==> config.mk <==
export PLATFORM = asap7
export DESIGN_NAME = imem_boot_loader
export DESIGN_NICKNAME = d
export VERILOG_FILES = /design/src/rtl/imem_boot_loader.sv
export SDC_FILE = /design/constraint.sdc
export NUM_CORES = 1
export LEC_CHECK = 0
export ABC_AREA = 1
export BUFFER_PORTS_ARGS = -buffer_cell BUFx4_ASAP7_75t_R
export CAP_MARGIN = 20
export CELL_PAD_IN_SITES_DETAIL_PLACEMENT = 0
export CELL_PAD_IN_SITES_GLOBAL_PLACEMENT = 1
export CORE_MARGIN = 0.75
export CORE_UTILIZATION = 45
export CORNER = TC
export CTS_BUF_LIST = BUFx4_ASAP7_75t_R
export CTS_CLUSTER_DIAMETER = 10
export DETAILED_ROUTE_END_ITERATION = 7
export PLACE_DENSITY = 0.91
export SLEW_MARGIN = 20
export SYNTH_ARGS = -nofsm -noshare
export SYNTH_HDL_FRONTEND = slang
export SYNTH_SLANG_ARGS = --single-unit
==> constraint.sdc <==
# times in ps, capacitances in fF
create_clock -name clk -period 340 [get_ports clk]
set_input_delay 34 -clock clk [delete_from_list [all_inputs] [get_ports clk]]
set_output_delay 34 -clock clk [all_outputs]
set_load 3 [all_outputs]
==> src/rtl/imem_boot_loader.sv <==
// ============================================================================
// imem_boot_loader
// ----------------------------------------------------------------------------
// Boot stage that sits in front of single_cycle_mips. It receives a program
// image as a byte stream over a valid/ready handshake and writes it one word at
// a time into the instruction-memory write port. The CPU is held in reset
// until the whole image has landed in imem.
//
// Stream layout:
//    length N  : 2 bytes, big-endian (16-bit unsigned word count)
//    data      : N x 4 bytes, each word big-endian (first byte -> bits 31:24)
//    checksum  : 1 byte, XOR of all data bytes (only with the macro below)
//
// Build option:
//    IMEM_LOADER_CHECKSUM_EN - when defined, adds the CHK state and the XOR
//    accumulator. A checksum byte follows the data, and a mismatch sends the
//    loader to ERR. When undefined, the loader goes from the last data byte
//    (or from an empty length) straight to RUN.
//
// Ports:
//    clk         in   rising-edge clock
//    reset       in   synchronous, active-high reset
//    rx_valid    in   a byte is present on rx_data
//    rx_data     in   [7:0] stream byte
//    rx_ready    out  loader can accept a byte (registered, depends on state)
//    mem_we      out  one-cycle imem write strobe
//    mem_addr    out  [ADDR_W-1:0] word address of the write
//    mem_wdata   out  [31:0] assembled instruction word
//    cpu_reset   out  CPU reset, held high until the load completes
//    done        out  image loaded and CPU released
//    error       out  sticky load failure (cleared only by reset)
//    word_count  out  [ADDR_W:0] number of words written so far
// ============================================================================
module imem_boot_loader #(
   parameter int ADDR_W    = 8,
   parameter int MAX_WORDS = 256
) (
   input  logic              clk,
   input  logic              reset,
   input  logic              rx_valid,
   input  logic [7:0]        rx_data,
   output logic              rx_ready,
   output logic              mem_we,
   output logic [ADDR_W-1:0] mem_addr,
   output logic [31:0]       mem_wdata,
   output logic              cpu_reset,
   output logic              done,
   output logic              error,
   output logic [ADDR_W:0]   word_count
);

`ifdef IMEM_LOADER_CHECKSUM_EN
   typedef enum logic [2:0] {LEN_HI, LEN_LO, DATA, CHK, RUN, ERR} state_t;
`else
   typedef enum logic [2:0] {LEN_HI, LEN_LO, DATA, RUN, ERR} state_t;
`endif

   localparam logic [ADDR_W:0] ONE_WORD = {{ADDR_W{1'b0}}, 1'b1};

   state_t            state;
   logic [7:0]        len_hi;
   logic [ADDR_W:0]   len_words;
   logic [1:0]        byte_cnt;
   logic [23:0]       shift_word;
`ifdef IMEM_LOADER_CHECKSUM_EN
   logic [7:0]        xor_acc;
`endif

   logic              accept;
   logic [15:0]       len_full;
   logic              len_too_big;
   logic              last_word;

   // A byte moves only on an edge where both sides of the handshake agree.
   // The oversize test is done on the full 16-bit length so that large
   // lengths cannot alias down to small legal ones. Once the length has
   // passed that test it fits in ADDR_W+1 bits, which is all the word
   // counter needs.
   assign accept      = rx_valid && rx_ready;
   assign len_full    = {len_hi, rx_data};
   assign len_too_big = {1'b0, len_full} > 17'(MAX_WORDS);
   assign last_word   = (word_count + ONE_WORD) == len_words;

   // Loader FSM with all outputs registered.
   // rx_ready defaults to 1 and is cleared on any transition into RUN or ERR,
   // so it drops in the same cycle the stream closes and no extra byte is
   // taken. Release is one edge after RUN is entered, which lets the final
   // mem_we commit to imem before the CPU's first fetch.
   always_ff @(posedge clk) begin
      if (reset) begin
         state      <= LEN_HI;
         rx_ready   <= 1'b0;
         mem_we     <= 1'b0;
         mem_addr   <= '0;
         mem_wdata  <= '0;
         cpu_reset  <= 1'b1;
         done       <= 1'b0;
         error      <= 1'b0;
         word_count <= '0;
         len_hi     <= '0;
         len_words  <= '0;
         byte_cnt   <= '0;
         shift_word <= '0;
`ifdef IMEM_LOADER_CHECKSUM_EN
         xor_acc    <= '0;
`endif
      end else begin
         mem_we   <= 1'b0;
         rx_ready <= 1'b1;
         case (state)
            LEN_HI: begin
               if (accept) begin
                  len_hi <= rx_data;
                  state  <= LEN_LO;
               end
            end

            LEN_LO: begin
               if (accept) begin
                  len_words <= len_full[ADDR_W:0];
                  if (len_too_big) begin
                     state    <= ERR;
                     error    <= 1'b1;
                     rx_ready <= 1'b0;
                  end else if (len_full == 16'd0) begin
`ifdef IMEM_LOADER_CHECKSUM_EN
                     state    <= CHK;
`else
                     state    <= RUN;
                     rx_ready <= 1'b0;
`endif
                  end else begin
                     state <= DATA;
                  end
               end
            end

            // byte_cnt wraps from 3 back to 0, so it realigns itself for
            // the next word without an explicit clear.
            DATA: begin
               if (accept) begin
                  shift_word <= {shift_word[15:0], rx_data};
                  byte_cnt   <= byte_cnt + 2'd1;
`ifdef IMEM_LOADER_CHECKSUM_EN
                  xor_acc    <= xor_acc ^ rx_data;
`endif
                  if (byte_cnt == 2'd3) begin
                     mem_we     <= 1'b1;
                     mem_addr   <= word_count[ADDR_W-1:0];
                     mem_wdata  <= {shift_word, rx_data};
                     word_count <= word_count + ONE_WORD;
                     if (last_word) begin
`ifdef IMEM_LOADER_CHECKSUM_EN
                        state    <= CHK;
`else
                        state    <= RUN;
                        rx_ready <= 1'b0;
`endif
                     end
                  end
               end
            end

`ifdef IMEM_LOADER_CHECKSUM_EN
            CHK: begin
               if (accept) begin
                  rx_ready <= 1'b0;
                  if (rx_data == xor_acc) begin
                     state <= RUN;
                  end else begin
                     state <= ERR;
                     error <= 1'b1;
                  end
               end
            end
`endif

            RUN: begin
               rx_ready  <= 1'b0;
               cpu_reset <= 1'b0;
               done      <= 1'b1;
            end

            ERR: begin
               rx_ready  <= 1'b0;
               cpu_reset <= 1'b1;
               error     <= 1'b1;
            end

            default: begin
               state    <= ERR;
               error    <= 1'b1;
               rx_ready <= 1'b0;
            end
         endcase
      end
   end

endmodule
==> impl_metrics.ini, run 1 <==
[final_layout]
layout_commonest_cell = INVx1
fillCellCount = 683
drive_above_1_share_pct = 34.96
final_cell_mix = INVx1, DFFHQNx1, BUFx4
antenna_cells = 0
layout.nets = 558
stdcell_count = 638
area_growth_pct = 17.29

[run]
maxCapViolCount = 0

[place]
post-place-ws_ps = 39.54
placedCellCount = 612
portBuffers = 64
gp_routability_congestion = 0.5432
dp_hpwl_um = 773.5

[cts]
postCtsHoldBufs = 9
clock_sinks = 100
clockBufferDepth = 2
root_buffer = BUFx4
postCtsSetupBuffers = 0
cts_made_buffers = 9
htreeDepth = 3
cts.clk_slew.worst_paths_ps = 30
cts_resized = 0
clk_latency_ps = 66
cts_tree = built

[synthesis]
synth_area_leaders = DFFHQNx1, AO22x1, OA21x2
syn_area_um2 = 61.89
ys_ff_latch = 100
synth.distinct_cells = 25
syn-mean-instance-area_um2 = 0.1303
synth_nets = 486
synth_area_leader_cell = DFFHQNx1
seq_area_frac_synth_pct = 47.11
netlist_instances = 475
synth_top_area_share_pct = 47.11
ys_warn_count = 1

[grt]
grt_pass1_wl_um = 1753
grt_max_degree = 34
gr-usage-all-layers_pct = 7.686
grt-ovfl-total = 0
grt_pass1_vias = 3859

[timing]
tns_ps = 0
worst_pin_slew_ps = 133.1
fin_skew_ps = 4.534
setup_ws_ps = 39.80
maxSlewViolCount = 0
hold_viol = 0
rsz0062_at_grt = no
min_period_ps = 300.2
fin_crit_sh_pct = 88.30
setup_viol = 0
relSlewSlack_pct = 58.39
fin_hold_ws_ps = 9.907
clock.fmax_mhz = 3331

[die]
die_h_um = 13.23
initial_utilization_pct = 45.49
die-width_um = 13.23
dieArea_um2 = 175.0
core_area_um2 = 136.0
pin_count = 65
num_rows = 43

[routing]
wl_um = 1062
drt_iter0_drc = 107
drt-pass1-iter-count = 4
routed-wl-m3_um = 494
viasPerCell = 6.492
vias = 4142
drc_errors = 0
drtAntennaViolNets = 0
wl_m4_um = 80
routedLengthm2_um = 449
post_drt_wl_per_cell_um = 1.665

[worst_setup_path]
r2r_end = state[0]
critical_path_class = reg -> reg
reg2reg_from = word_count[0]
r2r_cells = 10
arrival_ps = 354
end_kind = register
required_ps = 394
cp-start-kind = register
critPathMaxFanout = 8
r2r_slack_ps = 40

[worst_hold_path]
hold_class = in -> reg
holdPathStages = 3
min-delay-start = rx_data[7]
min_to = mem_wdata[7]

[power]
powerDensity_nw_per_um2 = 8087
peakVddDrop_mv = 2.651
power_leakage_nw = 72.07

[run_status]
outcome = finished, final reports clean
==> logic make-up (layout without fill, tap and decap cells) <==
group	count (synthesis)	in the layout	share of synthesized area, %
xor gates and xnor gates	6	6	1.578
and+or+nand+nor	81	81	12.70
AOI/OAI and AO/OA	147	147	27.30
buffers and inverters	141	218	11.31
DFF	100	100	47.11
==> Yosys cell counts <==
cell,n
AO21x1,3
OR3x1,2
NOR2x2,2
OA211x2,20
AND3x1,7
AND2x2,7
NOR2x1,15
AO32x1,5
AO22x1,43
BUFx2,24
BUFx6f,1
NAND2x1,35
AND4x1,4
NAND3x1,6
INVx2,2
XOR2x1,1
AOI21x1,14
NAND2x2,1
OR5x1,1
NOR3x1,1
INVx1,114
DFFHQNx1,100
XOR2x2,5
OA21x2,54
OAI21x1,8
==> final cells by class <==
type / count / area (µm²) / share of cell area (%)
Clock buffer: 11 / 1.123 / 1.546
Clock inverter: 5 / 0.6561 / 0.9038
Inverter: 116 / 5.103 / 7.030
Multi-Input combinational cell: 234 / 25.73 / 35.45
Sequential cell: 100 / 29.16 / 40.17
Tap cell: 86 / 2.508 / 3.455
Timing Repair Buffer: 86 / 8.311 / 11.45
==> where the power goes <==
part | switching [mW] | leakage [nW] | total (mW) | internal (mW)
Clock | 0.118 | 1.84 | 0.184 | 0.0660
Combinational | 0.0243 | 48.3 | 0.0453 | 0.0210
Sequential | 0.00394 | 21.9 | 0.358 | 0.354
==> metrics by stage <==
stage	cell area (µm²)	total power [mW]	utilization, %
2_1_floorplan	61.89	0.4081	-
3_3_place_gp	70.09	0.4158	51.52
3_5_place_dp	70.09	0.4162	51.52
4_1_cts	72.52	0.5889	53.31
5_1_grt	72.59	0.6022	53.36
6_report	72.59	0.5870	53.36
==> flip-flops by register name, summed over array words and instances, names as in the netlist <==
register	count
len_words	9
mem_wdata	32
len_hi	8
done	1
word_count	9
shift_word	24
byte_cnt	2
cpu_reset	1
mem_addr	8
error	1
rx_ready	1
state	3
mem_we	1
==> routing by layer <==
metal  global-route usage [%]  part of all wire [%]
M2                      18.04                    42
M6                          0                     0
M5                      3.083                   3.6
M7                          0                     0
M4                      2.329                   7.5
M3                      14.42                    47
==> worst max-delay path by stage <==
stage	start	end	slack (ps)	cells after the start
floorplan	word_count[1]	state[0]	34	9
global placement	word_count[1]	state[0]	47	9
detailed placement	word_count[0]	state[0]	40	9
CTS	word_count[0]	state[0]	39	9
global route	word_count[1]	state[0]	27	9
finish	word_count[0]	state[0]	40	10
==> critical path: stages (launching register included) <==
cell and delay [ps]:
DFFHQNx1 65, NOR2x2 33, NAND2x2 35, NOR2x2 20
XOR2x2 33, XOR2x1 27, NOR2x1 14, NAND2x1 12
OAI21x1 20, NAND3x1 13, AOI21x1 13
Power figures use the tool's default switching activity.
==> run 2, diff against run 1 <==
--- a/config.mk
+++ b/config.mk
@@ -6,7 +6,6 @@
 export NUM_CORES = 1
 export LEC_CHECK = 0
 export ABC_AREA = 1
-export BUFFER_PORTS_ARGS = -buffer_cell BUFx4_ASAP7_75t_R
 export CAP_MARGIN = 20
 export CELL_PAD_IN_SITES_DETAIL_PLACEMENT = 0
 export CELL_PAD_IN_SITES_GLOBAL_PLACEMENT = 1
@@ -16,8 +15,10 @@
 export CTS_BUF_LIST = BUFx4_ASAP7_75t_R
 export CTS_CLUSTER_DIAMETER = 10
 export DETAILED_ROUTE_END_ITERATION = 7
-export PLACE_DENSITY = 0.91
+export DONT_BUFFER_PORTS = 1
+export PLACE_DENSITY = 0.86
 export SLEW_MARGIN = 20
 export SYNTH_ARGS = -nofsm -noshare
 export SYNTH_HDL_FRONTEND = slang
 export SYNTH_SLANG_ARGS = --single-unit
+export TNS_END_PERCENT = 30
==> constraint.sdc (replaced) <==
# times in ps, capacitances in fF
create_clock -name clk -period 340 [get_ports clk]
set_input_delay 0 -clock clk [delete_from_list [all_inputs] [get_ports clk]]
set_output_delay 0 -clock clk [all_outputs]
set_load 3 [all_outputs]
==> impl_metrics.ini, run 2 (same netlist as run 1, synthesis figures left out) <==
[worst_setup_path]
cp_top_family = simple AND/OR/NAND/NOR gates
crit_slowest_cell = DFFHQNx1
path_buf_inv = 0
reg2reg_from = word_count[3]
required_ps = 394
critical_path_class = reg -> reg
path_cells = NOR2x1, NAND2x2, NOR3x1, XOR2x2, XOR2x2, NAND2x1, OAI21x1, NAND3x1, AOI21x1
cp-start-kind = register
end_kind = register
arrival_ps = 370
crit_path_start = word_count[3]
critPathMaxFanout = 5
crit_top_cell = XOR2x2
slowest_delay_ps = 73

[die]
dieArea_um2 = 175.0
core_area_um2 = 136.0
num_rows = 43
initial_utilization_pct = 45.49
die_h_um = 13.23
pin_count = 65
die-width_um = 13.23

[cts]
cts_made_buffers = 9
root_buffer = BUFx4
cts_tree = built
cts.clk_slew.worst_paths_ps = 31
cts_resized = 0
clk_latency_ps = 67
clockBufferDepth = 2
clock_sinks = 100
htreeDepth = 3

[timing]
worst_pin_slew_ps = 134.3
fin_hold_ws_ps = 2.693
min_period_ps = 316.3
fin_skew_ps = 4.713
clock.fmax_mhz = 3161
setup_viol = 0
fin_crit_sh_pct = 93.04
rsz0062_at_grt = no
maxSlewViolCount = 0
hold_viol = 0
relSlewSlack_pct = 58.03
setup_ws_ps = 23.66
tns_ps = 0

[final_layout]
largest_reg_flops = 32
reg_top3 = mem_wdata x32, shift_word x24
final_cell_mix = INVx1, DFFHQNx1, OA21x2
fin_util_pct = 50.65
antenna_cells = 0
layout_commonest_cell = INVx1
area_growth_pct = 11.33
design_area_um2 = 68.91
layout.nets = 531
drive_above_1_share_pct = 31.62
top_register = mem_wdata

[place]
dp_hpwl_um = 764.9
portBuffers = 0
gp_routability_congestion = 0.5467
post-place-ws_ps = 24.42
placedInstanceArea_um2 = 63.73

[grt]
grt_pass1_wl_um = 1834
grt-ovfl-total = 0
gr-usage-all-layers_pct = 8.187
grt_max_degree = 47
grt_pass1_vias = 3777

[power]
peakVddDrop_mv = 2.590
powerDensity_nw_per_um2 = 8503
power_leakage_nw = 62.82

[routing]
post_drt_wl_per_cell_um = 1.866
vias = 4066
drt_iter0_drc = 154
drtAntennaViolNets = 0
wl_um = 1140
viasPerCell = 6.655
drt-pass1-iter-count = 4
drc_errors = 0

[run]
maxCapViolCount = 0

[run_status]
outcome = finished, final reports clean

[worst_hold_path]
min-delay-start = reset
hold_class = in -> reg
-- run 2: changes by cell type in the layout (fill, tap and decap cells not counted), sizes merged --
cell,delta
BUF,-29
INV,+2
-- run 2: report_power, final --
group	internal [mW]	switching, mW	leakage (nW)
combinational	0.0205	0.0254	39.1
sequential	0.354	0.00399	21.9
clock	0.0586	0.124	1.79
total	0.433	0.153	62.8
-- run 2: timing repair --
action / CTS / global route
setup buffers: 0 / 0
hold endpoints to repair: 77 / 0
hold buffers: 47 / 0
-- run 2: area by class of cell --
type | instances | area (µm²)
clock inverter | 7 | 0.8311
clock buffer | 9 | 0.9185
multi-input combinational | 234 | 25.73
timing repair buffer | 59 | 4.651
tap | 86 | 2.508
fill | 679 | 67.14
sequential | 100 | 29.16
inverter | 116 | 5.103
-- run 2: layer usage --
metal	vias up	global-route usage (%)	wire length (µm)	share of wire, %
M1	1622	-	-	-
M6	0	0	0	0
M5	0	2.632	36	3.2
M2	2163	19.33	469	41
M7	-	0	0	0
M3	234	15.88	530	46
M4	47	2.284	104	9.1
-- run 2: through the flow --
stage                     total power [mW]  std cells
after global routing                0.6006        611
final                               0.5859        611
after CTS                           0.5874        611
after detailed placement            0.4105        548
after global placement              0.4101        548
after floorplan                     0.4081        475
-- run 2: worst paths after layout --
path | end | slack, ps | cells after the start
max | state[0] | 24 | 9
min | state[0] | 3 | 5
max reg2reg | state[0] | 24 | 9
min reg2reg | mem_wdata[24] | 61 | 2
-- run 2: tightest hold or removal path: cells and delay by family --
kind                   cells  cell delay (ps)
AO/OA/AOI/OAI              1               10
buffers and inverters      4               75
==> run 3, diff against run 2 <==
--- a/config.mk
+++ b/config.mk
@@ -7,16 +7,16 @@
 export LEC_CHECK = 0
 export ABC_AREA = 1
 export CAP_MARGIN = 20
-export CELL_PAD_IN_SITES_DETAIL_PLACEMENT = 0
-export CELL_PAD_IN_SITES_GLOBAL_PLACEMENT = 1
+export CELL_PAD_IN_SITES_DETAIL_PLACEMENT = 1
+export CELL_PAD_IN_SITES_GLOBAL_PLACEMENT = 2
 export CORE_MARGIN = 0.75
-export CORE_UTILIZATION = 45
+export CORE_UTILIZATION = 42
 export CORNER = TC
 export CTS_BUF_LIST = BUFx4_ASAP7_75t_R
 export CTS_CLUSTER_DIAMETER = 10
 export DETAILED_ROUTE_END_ITERATION = 7
 export DONT_BUFFER_PORTS = 1
-export PLACE_DENSITY = 0.86
+export PLACE_DENSITY = 0.93
 export SLEW_MARGIN = 20
 export SYNTH_ARGS = -nofsm -noshare
 export SYNTH_HDL_FRONTEND = slang
==> impl_metrics.ini, run 3 (same netlist as run 1, synthesis figures left out) <==
[worst_setup_path]
path_buf_inv = 2
path_cells = NAND2x1, NOR2x1, AND3x1, AND2x2, BUFx6f, AO22x1, BUFx2
cp-start-kind = register
critical_path_class = reg -> reg
slowest_delay_ps = 74
end_kind = register
arrival_ps = 382
cp_top_family = simple AND/OR/NAND/NOR gates
r2r_slack_ps = 14
required_ps = 397
critPathMaxFanout = 31
crit_slowest_cell = DFFHQNx1

[timing]
worst_pin_slew_ps = 135.8
rsz0062_at_grt = no
relSlewSlack_pct = 57.57
setup_viol = 0
tns_ps = 0
fin_hold_ws_ps = 3.615
clock.fmax_mhz = 3072
fin_crit_sh_pct = 95.74
hold_viol = 0
maxSlewViolCount = 0
min_period_ps = 325.5
fin_skew_ps = 5.288

[final_layout]
stdcell_count = 615
antenna_cells = 0
reg_top3 = mem_wdata x32, shift_word x24
design_area_um2 = 69.04
top_register = mem_wdata
fillCellCount = 950
fin_util_pct = 48.04
drive_above_1_share_pct = 31.88
layout.nets = 533
layout_commonest_cell = INVx1
area_growth_pct = 11.54
final_cell_mix = INVx1, DFFHQNx1, OA21x2
largest_reg_flops = 32

[place]
placedCellCount = 551
gp_routability_congestion = 0.5354
placedInstanceArea_um2 = 63.76
dp_hpwl_um = 824.3
portBuffers = 0

[grt]
grt_pass1_vias = 3858
grt-ovfl-total = 0
grt_pass1_wl_um = 1921
grt_max_degree = 47
gr-usage-all-layers_pct = 8.388

[die]
dieArea_um2 = 186.0
die_h_um = 13.64
core_area_um2 = 143.7
pin_count = 65
die-width_um = 13.64
initial_utilization_pct = 43.07
num_rows = 44

[cts]
clk_latency_ps = 69
cts.clk_slew.worst_paths_ps = 32
cts_made_buffers = 9
clock_sinks = 100
postCtsSetupBuffers = 0
root_buffer = BUFx4
htreeDepth = 3
cts_resized = 0
cts_tree = built
clockBufferDepth = 2
postCtsHoldBufs = 47

[power]
power_leakage_nw = 62.74
powerDensity_nw_per_um2 = 8576
peakVddDrop_mv = 2.648

[routing]
wl_um = 1226
viasPerCell = 6.769
drt_iter0_drc = 66
highest_layer = M5
drtAntennaViolNets = 0
wl_m4_um = 92
routedLengthm2_um = 524
vias = 4163
drc_errors = 0
post_drt_wl_per_cell_um = 1.993
drt-pass1-iter-count = 3
routed-wl-m3_um = 569

[worst_hold_path]
hold_class = in -> reg

[run_status]
outcome = finished, final reports clean

[run]
maxCapViolCount = 0
==> run 3: changes by cell type in the layout (fill, tap and decap cells not counted), sizes merged <==
cell and delta:
INV -2, BUF +4
==> run 3: through the flow <==
| stage | power, mW | worst slack [ps] |
|---|---|---|
| after CTS | 0.5942 | 24.09 |
| after global placement | 0.4103 | 33.62 |
| after global routing | 0.6078 | 7.982 |
| after floorplan | 0.4081 | 33.58 |
| final | 0.5921 | 14.50 |
| after detailed placement | 0.4109 | 26.38 |
==> run 3: cell type report <==
| cell class | count | area, µm² | area share [%] |
|---|---|---|---|
| clock inverters | 5 | 0.6561 | 0.9504 |
| inverters | 116 | 5.103 | 7.392 |
| clock buffers | 11 | 1.123 | 1.626 |
| multi-input cells | 234 | 25.73 | 37.28 |
| repair buffers | 61 | 4.695 | 6.800 |
| well taps | 88 | 2.566 | 3.717 |
| flip-flops and latches | 100 | 29.16 | 42.24 |
==> run 3: worst min-delay path, cell delays in order <==
cell and delay, ps:
BUFx2 15, BUFx2 19, BUFx2 20, AO22x1 19, BUFx2 18
==> run 3: path summary, 6_finish.rpt <==
kind	from	cells past startpoint	end
max	state[0]	7	mem_wdata[4]
min	rx_data[5]	5	mem_wdata[5]
max reg2reg	state[0]	7	mem_wdata[4]
min reg2reg	shift_word[18]	2	mem_wdata[26]
==> run 3: layer usage <==
layer  vias up  global-route usage [%]
M7           -                       0
M6           0                       0
M5           0                   2.759
M4          47                   2.526
M3         188                   15.81
M2        2302                   19.93
M1        1626                       -
==> run 3: power breakdown <==
group	switching [mW]	total, mW	internal, mW
Sequential	0.00406	0.358	0.354
Combinational	0.0253	0.0460	0.0207
Clock	0.122	0.188	0.0661
